[config.mk]
export PLATFORM = asap7
export DESIGN_NAME = frame_pad_rebuild
export DESIGN_NICKNAME = d
export VERILOG_FILES = /design/src/rtl/frame_pkg.sv /design/src/rtl/frame_out_reg.sv /design/src/rtl/frame_pad_rebuild.sv
export SDC_FILE = /design/constraint.sdc
export NUM_CORES = 1
export LEC_CHECK = 0
export ABC_AREA = 0
export ABC_CLOCK_PERIOD_IN_PS = 660
export BUFFER_PORTS_ARGS = -buffer_cell BUFx2_ASAP7_75t_R
export CORE_MARGIN = 2
export CORE_UTILIZATION = 52
export CORNER = BC
export DETAILED_ROUTE_END_ITERATION = 10
export PLACE_DENSITY = 0.84
export RECOVER_POWER = 25
export SLEW_MARGIN = 20
export SYNTH_ARGS = -nofsm -noshare
export SYNTH_HDL_FRONTEND = slang
export SYNTH_HIERARCHICAL = 1
export SYNTH_MINIMUM_KEEP_SIZE = 0
export SYNTH_SLANG_ARGS = --single-unit
[constraint.sdc]
# times in ps, capacitances in fF
create_clock -name clk -period 660 [get_ports clk]
set_clock_uncertainty 5 [all_clocks]
set_input_delay 99 -clock clk [delete_from_list [all_inputs] [get_ports clk]]
set_output_delay 99 -clock clk [all_outputs]
set_load 0.5 [all_outputs]
[src/rtl/frame_pkg.sv]
// Shared types and size helpers for the frame padding rebuilder.
package frame_pkg;

  typedef enum logic [1:0] {
    IDLE = 2'd0,
    PRE  = 2'd1,
    DATA = 2'd2,
    POST = 2'd3
  } state_t;

  localparam int FC_WIDTH = 16;

  function automatic int win_len(input int frame_width, input int select_cnt);
    return frame_width - 2 * select_cnt;
  endfunction

  function automatic int idx_width(input int frame_width);
    return (frame_width > 1) ? $clog2(frame_width) : 1;
  endfunction

endpackage

[src/rtl/frame_out_reg.sv]
// Output register slice: captures a new beat whenever the slot is free or drained,
// otherwise holds data/sof/eof/valid stable for the downstream stage.
module frame_out_reg #(
  parameter int data_width = 32
) (
  input  logic                  clk,
  input  logic                  rst,
  input  logic                  load,
  input  logic                  in_valid,
  input  logic [data_width-1:0] in_data,
  input  logic                  in_sof,
  input  logic                  in_eof,
  output logic                  m_valid,
  output logic [data_width-1:0] m_data,
  output logic                  m_sof,
  output logic                  m_eof
);

  always_ff @(posedge clk) begin
    if (rst) begin
      m_valid <= 1'b0;
      m_data  <= '0;
      m_sof   <= 1'b0;
      m_eof   <= 1'b0;
    end else if (load) begin
      m_valid <= in_valid;
      m_data  <= in_data;
      m_sof   <= in_sof;
      m_eof   <= in_eof;
    end
  end

endmodule

[src/rtl/frame_pad_rebuild.sv]
// Rebuilds full frames from a trimmed window: pads select_cnt beats before and
// after the window and marks frame boundaries with sof/eof.
module frame_pad_rebuild
  import frame_pkg::*;
#(
  parameter int                    select_cnt  = 26,
  parameter int                    frame_width = 256,
  parameter int                    data_width  = 32,
  parameter logic [data_width-1:0] pad_value   = '0
) (
  input  logic                  clk,
  input  logic                  rst,
  input  logic [data_width-1:0] s_data,
  input  logic                  s_valid,
  input  logic                  s_sof,
  output logic                  s_ready,
  output logic [data_width-1:0] m_data,
  output logic                  m_valid,
  input  logic                  m_ready,
  output logic                  m_sof,
  output logic                  m_eof,
  output logic [FC_WIDTH-1:0]   frame_count,
  output logic                  sof_err
);

  localparam int WIN_LEN = win_len(frame_width, select_cnt);
  localparam int IW      = idx_width(frame_width);

  localparam logic [IW-1:0] PRE_LAST   = IW'(select_cnt - 1);
  localparam logic [IW-1:0] WIN_FIRST  = IW'(select_cnt);
  localparam logic [IW-1:0] WIN_LAST   = IW'(select_cnt + WIN_LEN - 1);
  localparam logic [IW-1:0] FRAME_LAST = IW'(frame_width - 1);

  state_t          state;
  logic [IW-1:0]   index;
  logic            load;
  logic            take;

  logic                  emit_valid;
  logic [data_width-1:0] emit_data;
  logic                  emit_sof;
  logic                  emit_eof;

  assign load    = !m_valid || m_ready;
  // Forced low during reset so a coincident handshake never consumes a sample.
  assign s_ready = (state == DATA) && load && !rst;
  assign take    = s_valid && s_ready;

  always_comb begin
    emit_valid = 1'b0;
    emit_data  = pad_value;
    emit_sof   = 1'b0;
    emit_eof   = 1'b0;
    case (state)
      PRE: begin
        emit_valid = 1'b1;
        emit_sof   = (index == '0);
      end
      DATA: begin
        if (take) begin
          emit_valid = 1'b1;
          emit_data  = s_data;
        end
      end
      POST: begin
        emit_valid = 1'b1;
        emit_eof   = (index == FRAME_LAST);
      end
      default: begin
        emit_valid = 1'b0;
      end
    endcase
  end

  always_ff @(posedge clk) begin
    if (rst) begin
      state       <= IDLE;
      index       <= '0;
      frame_count <= '0;
      sof_err     <= 1'b0;
    end else if (load) begin
      case (state)
        IDLE: begin
          if (s_valid) state <= PRE;
        end
        PRE: begin
          index <= index + 1'b1;
          if (index == PRE_LAST) state <= DATA;
        end
        DATA: begin
          if (take) begin
            index <= index + 1'b1;
            // sof must appear exactly on the first window sample; no resync on error.
            if (s_sof != (index == WIN_FIRST)) sof_err <= 1'b1;
            if (index == WIN_LAST) state <= POST;
          end
        end
        POST: begin
          if (index == FRAME_LAST) begin
            index       <= '0;
            frame_count <= frame_count + 1'b1;
            state       <= s_valid ? PRE : IDLE;
          end else begin
            index <= index + 1'b1;
          end
        end
        default: state <= IDLE;
      endcase
    end
  end

  frame_out_reg #(
    .data_width(data_width)
  ) u_out (
    .clk     (clk),
    .rst     (rst),
    .load    (load),
    .in_valid(emit_valid),
    .in_data (emit_data),
    .in_sof  (emit_sof),
    .in_eof  (emit_eof),
    .m_valid (m_valid),
    .m_data  (m_data),
    .m_sof   (m_sof),
    .m_eof   (m_eof)
  );

endmodule

==> results of run 1 <==
==> kinds of logic (layout without fill, tap and decap cells) <==
kind of cell	count (synthesis)	in the layout	synth area share (%)
XOR/XNOR	4	4	1.342
AO/OA/AOI/OAI	65	65	15.71
flip-flops	62	62	37.82
buffers and inverters	89	170	11.89
AND/OR/NAND/NOR	175	175	33.24
==> metal layers <==
layer / vias up / track usage (%) / share of wire [%] / routed length, microns
M1: 1406 / - / - / -
M5: 0 / 2.381 / 5.0 / 47
M7: - / 0 / 0 / 0
M2: 1755 / 13.21 / 40 / 376
M6: 0 / 0 / 0 / 0
M4: 56 / 2.457 / 8.4 / 79
M3: 169 / 11.86 / 46 / 432
==> report_power, final <==
| part | switching (W) | internal (W) |
|---|---|---|
| clock network | 0.0000517 | 0.0000758 |
| logic | 0.0000353 | 0.0000306 |
| registers | 0.00000908 | 0.000153 |
| total | 0.0000961 | 0.000259 |
==> through the flow <==
step                hold slack (ps)  utilization (%)  setup WS (ps)
global placement              40.94            61.36          289.5
detailed placement            41.05            61.36          285.2
finish                        41.53            63.69          309.6
CTS                           41.61            63.69          305.7
floorplan                     40.21                -          405.8
global route                  43.44            63.69          301.3
==> tightest hold or removal path, cell delays in order (launching register included) <==
cell and delay, ps:
DFFHQNx1 38, OR2x2 15, AOI21x1 6
==> cell usage in the layout (no fill, tap or decap), types with 2 or more instances in the layout <==
cell / n
BUFx12: 3
OA211x2: 8
NAND2x1: 42
XOR2x2: 2
INVx1: 64
OR3x1: 13
OR4x1: 8
OA21x2: 2
BUFx4f: 2
AOI21x1: 37
XNOR2x2: 2
OR2x2: 39
OAI21x1: 10
BUFx2: 98
OR5x1: 4
AND4x1: 6
NOR2x1: 5
AO21x1: 5
AND3x1: 13
AND2x2: 38
DFFHQNx1: 62
AND5x1: 2
==> cell type report <==
type	count	area share, %
clock buffer	15	3.647
multi-input combinational	244	43.27
timing repair buffer	90	11.83
tap	68	3.569
sequential	62	32.54
inverter	65	5.143
==> synthesized netlist by cell type (7+ instances only) <==
library cell  count  share of area (%)
INVx1            65                5.9
DFFHQNx1         62                 38
NAND2x1          42                7.7
OR2x2            39                7.1
AND2x2           38                7.0
AOI21x1          37                9.0
AND3x1           13                2.4
OR3x1            13                2.4
BUFx6f           11                3.4
OAI21x1          10                2.4
OA211x2           8                2.0
OR4x1             8                1.7
BUFx2             7                1.1
==> registers in the layout, summed over array words and instances (netlist names) <==
register and flops:
index 8, u_out/m_valid 1, state 2, u_out/m_data 32, frame_count 16, sof_err 1
u_out/m_sof 1, u_out/m_eof 1
==> worst min path at each step <==
stage	startpoint	to	slack, ps	depth (start not counted)
6_report	u_out/m_data[29]	u_out/m_data[29]	42	2
4_1_cts	u_out/m_data[29]	u_out/m_data[29]	42	2
3_3_place_gp	u_out/m_data[15]	u_out/m_data[15]	41	2
3_5_place_dp	u_out/m_data[29]	u_out/m_data[29]	41	2
2_1_floorplan	u_out/m_data[29]	u_out/m_data[29]	40	2
5_1_grt	u_out/m_data[31]	u_out/m_data[31]	43	2
==> results.md, run 1 <==
* First-pass GRT wire length at 1.489 mm
* Crit Path Max Fanout at 39
* Row Count at 34
* Final worst-path cycle share at 53.09%
* Multi-input combinational cell area at 24.04 sq um
* Gate Count Post-Synth at 395
* Largest net degree at the start of global routing at 72
* R2R Path Start: u_out/m_valid
* Sequential cell area at 18.08 sq um
* Crit-path leading delay family: buffers and inverters
* Peak VDD IR at 2076 uV
* RSZ-0062 raised after global routing: false
* Setup bufs post-CTS at 0
* FF-to-FF path depth at 7
* P per Cell Area at 6390 nW/um^2
* Clk Latency, worst-skew pair at 45 ps
* Clock H-tree levels at 3
* Post-synth ARST share at 0%
* Finished Cell Area at 55.56 sq um
* Stages on worst setup path at 4
* Post-place instance area at 53.54 sq um
* N_diodes at 0
* Root buf cell: BUFx2
* Fillers at 497
* Worst min-delay path class: register to register
* Worst setup EP type: output pin
* Congestion Overflow GR at 0
* WP buf/inv at 2
* Chip height at 13.59 microns
* Fin crit period at 350.4 ps
* Worst Setup SP: rst
* Nets@finish at 509
* Total GRT Usage at 6.123%
* Number of I/O port buffers at 89
* Clk buf depth at 2
* Leak at 36.92 nW
* Startpoint types: input port
* Post-synthesis register bit count at 62
* Ys flop type: DFFHQNx1
* Slew @ Worst Pin at 195.6 ps
* Core ar. at 87.25 sq um
* Die W at 13.59 microns
* DR DRC count at 0
* Post-Syn Area at 47.81 sq um
* Hold-fix buffer count after cts at 0
* Unique masters post-synth at 32
* Slew Limit Headroom at 38.87%
* Setup crit end: s_ready
* DP Cell Count at 529
* Seq/Total Area, Yosys at 37.82%
* Critical path required time at 556 ps
* Total power draw at 0.0003551 W
* Number of global-route vias before repair at 3226
* Share of cells above drive strength 1 at 42.44%
* Clock Pin Slew Worst Setup and Hold Paths at 21 ps
* Post-route setup TNS at 0 ps
* Syn Area/Cell at 0.1210 sq um
* YS warnings at 33
* Outcome: finished, final reports clean
* Clk sinks at 62
* Most used cell, CP: BUFx2
* Crit-path max cell delay at 67 ps
* Avg WL per Cell at 1.721 microns
* Fmax at 2.854 GHz
* Dpl hpwl at 691.3 microns
* CTS Buf Count at 9
* Syn nets at 432
* Post-CTS resize count at 0
* Crit path DAT at 246 ps
* TritonCTS clock tree: built
* I/O pins at 90
* Hold Violations, Final at 0
* Final setup viols at 0
* Initial Util at 54.80%
* Flop-to-flop setup slack at 400 ps
* Antenna viol nets, final at 0
* Die area at 184.6 sq um
* Slowest stage cell on the critical path: BUFx2
* Area growth from synthesis to layout at 16.22%
* CP Class: input port to output pin
* Via total after detailed routing at 3386
* Fin cells at 544
* Initial drt markers at 132
* Max-cap check violation count at 0
* Critical-path cell list: BUFx2, NOR2x1, AND3x1, BUFx2
* Reg-to-reg endpoint: u_out/m_data[4]
* Placer Congestion at 0.5278
* WL final at 936 microns
* Via density at 6.224
* Max Transition Viols Final at 0
* First-pass DRT Iterations at 2
No activity file was read; power rests on OpenSTA's default activity.
==> run 2: changes to the inputs <==
--- a/config.mk
+++ b/config.mk
@@ -6,7 +6,7 @@
 export NUM_CORES = 1
 export LEC_CHECK = 0
 export ABC_AREA = 0
-export ABC_CLOCK_PERIOD_IN_PS = 660
+export ABC_CLOCK_PERIOD_IN_PS = 355
 export BUFFER_PORTS_ARGS = -buffer_cell BUFx2_ASAP7_75t_R
 export CORE_MARGIN = 2
 export CORE_UTILIZATION = 52
==> constraint.sdc (replaced) <==
# times in ps, capacitances in fF
create_clock -name clk -period 355 [get_ports clk]
set_clock_uncertainty 5 [all_clocks]
set_input_delay 53.25 -clock clk [delete_from_list [all_inputs] [get_ports clk]]
set_output_delay 53.25 -clock clk [all_outputs]
set_load 0.5 [all_outputs]
==> results.md, run 2 (synthesized netlist as in run 1, its figures left out) <==
* Outcome: finished, final reports clean
* Row Count at 34 (unchanged)
* RSZ-0062 raised after global routing: false
* Initial drt markers at 69 (-48%)
* Initial Util at 54.80% (unchanged)
* WL final at 940 microns (+0.43%)
* Startpoint types: register
* First-pass GRT wire length at 1.491 mm (+0.13%)
* Fin crit period at 269.7 ps
* M3 usage at 11.68% (-0.18 points)
* Setup bufs post-CTS at 0 (unchanged)
* N_diodes at 0 (unchanged)
* WP buf/inv at 4 (+2)
* DR DRC count at 0 (unchanged)
* FF-to-FF path depth at 5 (-2)
* Most flops, register: u_out/m_data
* Critical path required time at 297 ps (-259 ps)
* Share of cells above drive strength 1 at 42.92% (+0.48 points)
* Die area at 184.6 sq um (unchanged)
* Via total after detailed routing at 3353 (-0.97%)
* Commonest non-fill, non-tap cell in the layout: BUFx2
* M2 GRT Util at 13.52% (+0.30 points)
* First-pass DRT Iterations at 3 (+1)
* Worst Hold Launch: s_data[28]
* Crit-path max cell delay at 43 ps (-25 ps)
* Post-CTS resize count at 0 (unchanged)
* Slew Limit Headroom at 61.03% (+22 points)
* Clk sinks at 62 (unchanged)
* Slowest stage cell on the critical path: DFFHQNx1
* CTS Buf Count at 9 (unchanged)
* Area growth from synthesis to layout at 15.86%
* Flop-to-flop setup slack at 104 ps (-296 ps)
* Number of flip-flops in the largest register at 32 (unchanged)
* Peak VDD IR at 3241 uV (+56%)
* Nets@finish at 512 (+0.59%)
* I/O pins at 90 (unchanged)
* R2R Path Start: index[3]
* Top Registers: u_out/m_data: 32 flops, frame_count: 16 flops, index: 8 flops
* Number of I/O port buffers at 89 (unchanged)
* Reg-to-reg endpoint: frame_count[12]
* Clock Pin Slew Worst Setup and Hold Paths at 25 ps (+3 ps)
* Avg WL per Cell at 1.715 microns (-0.31%)
* Worst setup EP type: output pin
* Clk buf depth at 2 (unchanged)
* Crit path DAT at 211 ps (-35 ps)
* Worst Setup SP: u_out/m_valid
* Number of global-route vias before repair at 3300 (+2.3%)
* Most frequent cells in the layout: BUFx2 (100), INVx1 (64), DFFHQNx1 (62)
* Crit Path Max Fanout at 72 (+85%)
* Max-cap check violation count at 0 (unchanged)
* Slew @ Worst Pin at 124.7 ps (-70.91 ps)
* Post-route setup TNS at 0 ps (unchanged)
* Final worst-path cycle share at 75.96%
* Fmax at 3.709 GHz
* Placer Congestion at 0.5280 (about the same)
* Global Route M4 Usage at 2.109% (-0.35 points)
* Largest net degree at the start of global routing at 73 (+1.4%)
* CP Class: register to output pin
* Dpl hpwl at 721.1 microns (+4.3%)
* Congestion Overflow GR at 0 (unchanged)
* Total GRT Usage at 6.179% (+0.056 points)
* Critical-path cell list: INVx1, AND2x2, INVx2, BUFx6f, AND3x1, BUFx2
* Antenna viol nets, final at 0 (unchanged)
* Max Transition Viols Final at 0 (unchanged)
* Chip height at 13.59 microns (unchanged)
* Crit-path leading delay family: buffers and inverters
* Core ar. at 87.25 sq um (unchanged)
* Via density at 6.119 (-1.7%)
* Total power draw at 0.0006077 W (+71%)
* Layer with the highest usage: M2
* Fillers at 495 (-0.40%)
* Root buf cell: BUFx2
* Final setup viols at 0 (unchanged)
* Clock H-tree levels at 3 (unchanged)
* P per Cell Area at 10970 nW/um^2 (+72%)
* TritonCTS clock tree: built
* Die W at 13.59 microns (unchanged)
* Hold-fix buffer count after cts at 0 (unchanged)
* Clk Latency, worst-skew pair at 45 ps (about the same)
* Hold Violations, Final at 0 (unchanged)
* Stages on worst setup path at 6 (+2)
* Worst min-delay path class: input port to register
* Leak at 36.70 nW (-0.59%)
* Setup crit end: s_ready
-- run 2: worst min path at each step --
| stage | cells past startpoint | slack [ps] | to |
|---|---|---|---|
| after detailed placement | 2 | 41 | u_out/m_data[22] |
| after global placement | 2 | 41 | u_out/m_data[11] |
| after floorplan | 2 | 40 | u_out/m_data[29] |
| final | 4 | 27 | u_out/m_data[28] |
| after global routing | 4 | 24 | u_out/m_data[1] |
| after CTS | 4 | 26 | u_out/m_data[5] |
-- run 2: final cells by class --
cell class                 instances  area, sq um  area share, %
multi-input combinational        244        24.04          43.41
inverter                          65        2.858          5.159
tap                               68        1.983          3.580
clock buffer                      14        1.385          2.501
timing repair buffer              93        6.896          12.45
sequential                        62        18.08          32.64
clock inverter                     2       0.1458         0.2632
-- run 2: tightest hold or removal path: cells and delay by family --
family                 cells  cell delay [ps]
and+or+nand+nor            2               20
buffers and inverters      1               10
AOI/OAI and AO/OA          1                7
-- run 2: routing by layer --
| layer | wire [microns] | part of all wire (%) | up-vias |
|---|---|---|---|
| M4 | 74 | 7.9 | 65 |
| M6 | 0 | 0 | 0 |
| M3 | 429 | 46 | 159 |
| M1 | - | - | 1413 |
| M7 | 0 | 0 | - |
| M2 | 377 | 40 | 1716 |
| M5 | 59 | 6.3 | 0 |
-- run 2: through the flow --
step                      cell area [sq um]  instances  util, %  setup WS, ps  hold slack, ps
after floorplan                       47.81        395        -         121.0           40.21
after global placement                53.86        532    61.73         106.0           41.03
after detailed placement              53.86        532    61.73         102.3           41.34
after CTS                             55.39        548    63.49         73.12           26.11
after global routing                  55.39        548    63.49         66.96           24.04
final                                 55.39        548    63.49         85.35           27.41
-- run 2: power breakdown --
part	switching [W]	total, W	internal, W
Combinational	0.0000660	0.000123	0.0000573
Clock	0.0000960	0.000184	0.0000881
Sequential	0.0000168	0.000300	0.000284
==> run 3: changes to the inputs <==
--- a/config.mk
+++ b/config.mk
@@ -5,11 +5,11 @@
 export SDC_FILE = /design/constraint.sdc
 export NUM_CORES = 1
 export LEC_CHECK = 0
-export ABC_AREA = 0
-export ABC_CLOCK_PERIOD_IN_PS = 355
+export ABC_AREA = 1
+export ABC_CLOCK_PERIOD_IN_PS = 225
 export BUFFER_PORTS_ARGS = -buffer_cell BUFx2_ASAP7_75t_R
 export CORE_MARGIN = 2
-export CORE_UTILIZATION = 52
+export CORE_UTILIZATION = 51
 export CORNER = BC
 export DETAILED_ROUTE_END_ITERATION = 10
 export PLACE_DENSITY = 0.84
==> constraint.sdc (replaced) <==
# times in ps, capacitances in fF
create_clock -name clk -period 225 [get_ports clk]
set_clock_uncertainty 5 [all_clocks]
set_input_delay 33.75 -clock clk [delete_from_list [all_inputs] [get_ports clk]]
set_output_delay 33.75 -clock clk [all_outputs]
set_load 0.5 [all_outputs]
==> results.md, run 3 <==
* Synth area leaders: DFFHQNx1 (32%), NOR2x2 (16%), OAI21x1 (9.2%)
* Number of global-route vias before repair at 3750 (+14%)
* CTS Buf Count at 9 (unchanged)
* CP Class: register to output pin
* Clock Power Share at 20.5% (-9.8 points)
* Multi-input combinational cell area at 32.63 sq um (+36%)
* Flop-to-flop setup slack at 12 ps (-91 ps)
* Critical path required time at 186 ps (-111 ps)
* N_diodes at 0 (unchanged)
* Largest net degree at the start of global routing at 36 (-51%)
* Dpl hpwl at 831 microns (+15%)
* M4 wire len at 103 microns (+39%)
* Crit path DAT at 177 ps (-34 ps)
* Post-synth ARST share at 0% (unchanged)
* Max-cap check violation count at 0 (unchanged)
* TritonCTS clock tree: built
* Initial drt markers at 76 (+10%)
* Top-area cell type share of the netlist area at 31.65% (-6.2 points)
* WL final at 1.095 mm (+16%)
* Clock H-tree levels at 3 (unchanged)
* Avg WL per Cell at 1.769 microns (+3.1%)
* Die area at 212.7 sq um (+15%)
* Total power draw at 0.001202 W (+98%)
* Most frequent cells in the layout: BUFx2 (98), INVx1 (67), NOR2x2 (62)
* Antenna viol nets, final at 0 (unchanged)
* I/O pins at 90 (unchanged)
* P per Cell Area at 18300 nW/um^2 (+67%)
* Clk buf depth at 2 (unchanged)
* Area growth from synthesis to layout at 14.93%
* Sequential cell area at 18.11 sq um (+0.16%)
* Final setup viols at 0 (unchanged)
* Root buf cell: BUFx2
* Outcome: finished, final reports clean
* Hold Violations, Final at 0 (unchanged)
* DR DRC count at 0 (unchanged)
* Fillers at 555 (+12%)
* Post-Syn Area at 57.12 sq um (+19%)
* Peak VDD IR at 6579 uV (+100%)
* Worst setup EP type: output pin
* Psw at 0.0004424 W (+150%)
* Clk Latency, worst-skew pair at 45 ps (about the same)
* Max Transition Viols Final at 0 (unchanged)
* Leak at 41.04 nW (+12%)
* M3 routed WL at 517 microns (+21%)
* First-pass GRT wire length at 1.786 mm (+20%)
* Post-route setup TNS at 0 ps (unchanged)
* Via density at 6.207 (+1.4%)
* First-pass DRT Iterations at 3 (unchanged)
* Switch share at 36.81% (+7.4 points)
* Clock Pin Slew Worst Setup and Hold Paths at 23 ps (about the same)
* Initial Util at 52.87% (-1.9 points)
* Via total after detailed routing at 3842 (+15%)
* Fin cells at 619 (+13%)
* Gate Count Post-Synth at 449 (+14%)
* Seq pwr share at 41.8% (-7.6 points)
* Fmax at 4.628 GHz
* Ys flop type: DFFHQNx1
* Number of I/O port buffers at 89 (unchanged)
* Placer Congestion at 0.5290 (+0.19%)
* Commonest non-fill, non-tap cell in the layout: BUFx2
* DP Cell Count at 603 (+13%)
* Area leader, netlist: DFFHQNx1
* Post-synthesis register bit count at 62 (unchanged)
* Die W at 14.58 microns (+7.3%)
* Count leader, synth: INVx1
* RSZ-0062 raised after global routing: true
* Syn Area/Cell at 0.1272 sq um (+5.1%)
* Hold-fix buffer count after cts at 0 (unchanged)
* Nets@finish at 578 (+13%)
* Synth cell count leaders: INVx1 (70), DFFHQNx1 (62), NOR2x2 (62)
* Most flops, register: u_out/m_data
* Core ar. at 108.0 sq um (+24%)
* Number of flip-flops in the largest register at 32 (unchanged)
* Worst min-delay path class: input port to register
* Top Metal Used: M5
* Congestion Overflow GR at 0 (unchanged)
* Startpoint types: register
* Comb pwr share at 37.8% (+17 points)
* Routed length on M2 at 421 microns (+12%)
* Row Count at 38 (+12%)
* Internal at 0.0007592 W (+77%)
* Share of cells above drive strength 1 at 39.41% (-3.5 points)
* Syn nets at 486 (+13%)
* YS warnings at 33 (unchanged)
* Seq/Total Area, Yosys at 31.65% (-6.2 points)
* Slew @ Worst Pin at 118.9 ps (-5.844 ps)
* Clk sinks at 62 (unchanged)
* Final worst-path cycle share at 96.03%
* Fin crit period at 216.1 ps
* Total GRT Usage at 6.397% (+0.22 points)
* Top Registers: u_out/m_data: 32 flops, frame_count: 16 flops, index: 8 flops
* Unique masters post-synth at 30 (-6.3%)
* Slew Limit Headroom at 62.86% (+1.8 points)
* Crit Path Max Fanout at 18 (-75%)
* Chip height at 14.58 microns (+7.3%)
* Fin util at 60.77% (-2.7 points)
## run 3: cell count changes in the layout (fill, tap and decap cells not counted), moves of 9 or more
cell / before / now
AOI21x1: 37 / 19
NOR2x2: 0 / 62
OR2x2: 39 / 0
OAI21x1: 10 / 45
AND2x2: 38 / 7
BUFx3: 3 / 12
NAND2x1: 42 / 31
OR3x1: 13 / 0
AND3x1: 13 / 43
NOR2x1: 5 / 41
## run 3: path summary, 6_finish.rpt
path | from | to | cells past startpoint
worst max-delay path | state[1] | s_ready | 5
worst min-delay path | rst | frame_count[3] | 2
worst max register to register | u_out/m_valid | u_out/m_data[27] | 9
worst min register to register | sof_err | sof_err | 1
## run 3: cells by family after synthesis
| family | synth area share, % |
|---|---|
| buffers and inverters | 11.43 |
| AOI/OAI and AO/OA | 16.03 |
| DFF | 31.65 |
| xor gates and xnor gates | 2.272 |
| and+or+nand+nor | 38.62 |
## run 3: worst max-delay path, cell delays in order, from the launching register on
cell      delay (ps)
DFFHQNx2          55
INVx8             10
NAND2x2            9
INVx2              9
AND3x4            30
BUFx6f            16
## run 3: timing repair
item	4_1_cts	5_1_grt
setup endpoints to repair	1	2
gates resized for setup	5	3
pin swaps	1	1
gates cloned	1	0
setup buffers	3	0
## run 3: per-stage QoR
| step | cell area (sq um) | worst slack [ps] | hold WS [ps] |
|---|---|---|---|
| 2_1_floorplan | 57.12 | 19.64 | 30.34 |
| 3_3_place_gp | 64.04 | 7.419 | 31.46 |
| 3_5_place_dp | 64.04 | 1.106 | 31.68 |
| 4_1_cts | 65.77 | 1.196 | 2.985 |
| 5_1_grt | 65.65 | -0.4875 | 1.236 |
| 6_report | 65.65 | 8.930 | 4.405 |
## run 3: power groups by stage
| stage | Combinational, W | Clock (W) | Sequential [W] |
|---|---|---|---|
| after floorplan | 0.000391 | 0 | 0.000517 |
| after global placement | 0.000441 | 0 | 0.000518 |
| after detailed placement | 0.000446 | 0 | 0.000519 |
| after CTS | 0.000459 | 0.000249 | 0.000502 |
| after global routing | 0.000475 | 0.000264 | 0.000503 |
| final | 0.000454 | 0.000246 | 0.000502 |
## run 3: final cells by class
type                    instances  share of cell area [%]
clock buffers                  12                   1.643
clock inverters                 1                  0.1110
inverters                      75                   5.618
multi-input cells             290                   49.70
flip-flops and latches         62                   27.58
well taps                      76                   3.376
repair buffers                103                   11.97
## run 3: per-layer routing
metal / GRT usage (%) / vias to the layer above
M7: 0 / -
M6: 0 / 0
M5: 2.310 / 0
M4: 2.721 / 58
M3: 12.50 / 204
M2: 13.74 / 2003
M1: - / 1577
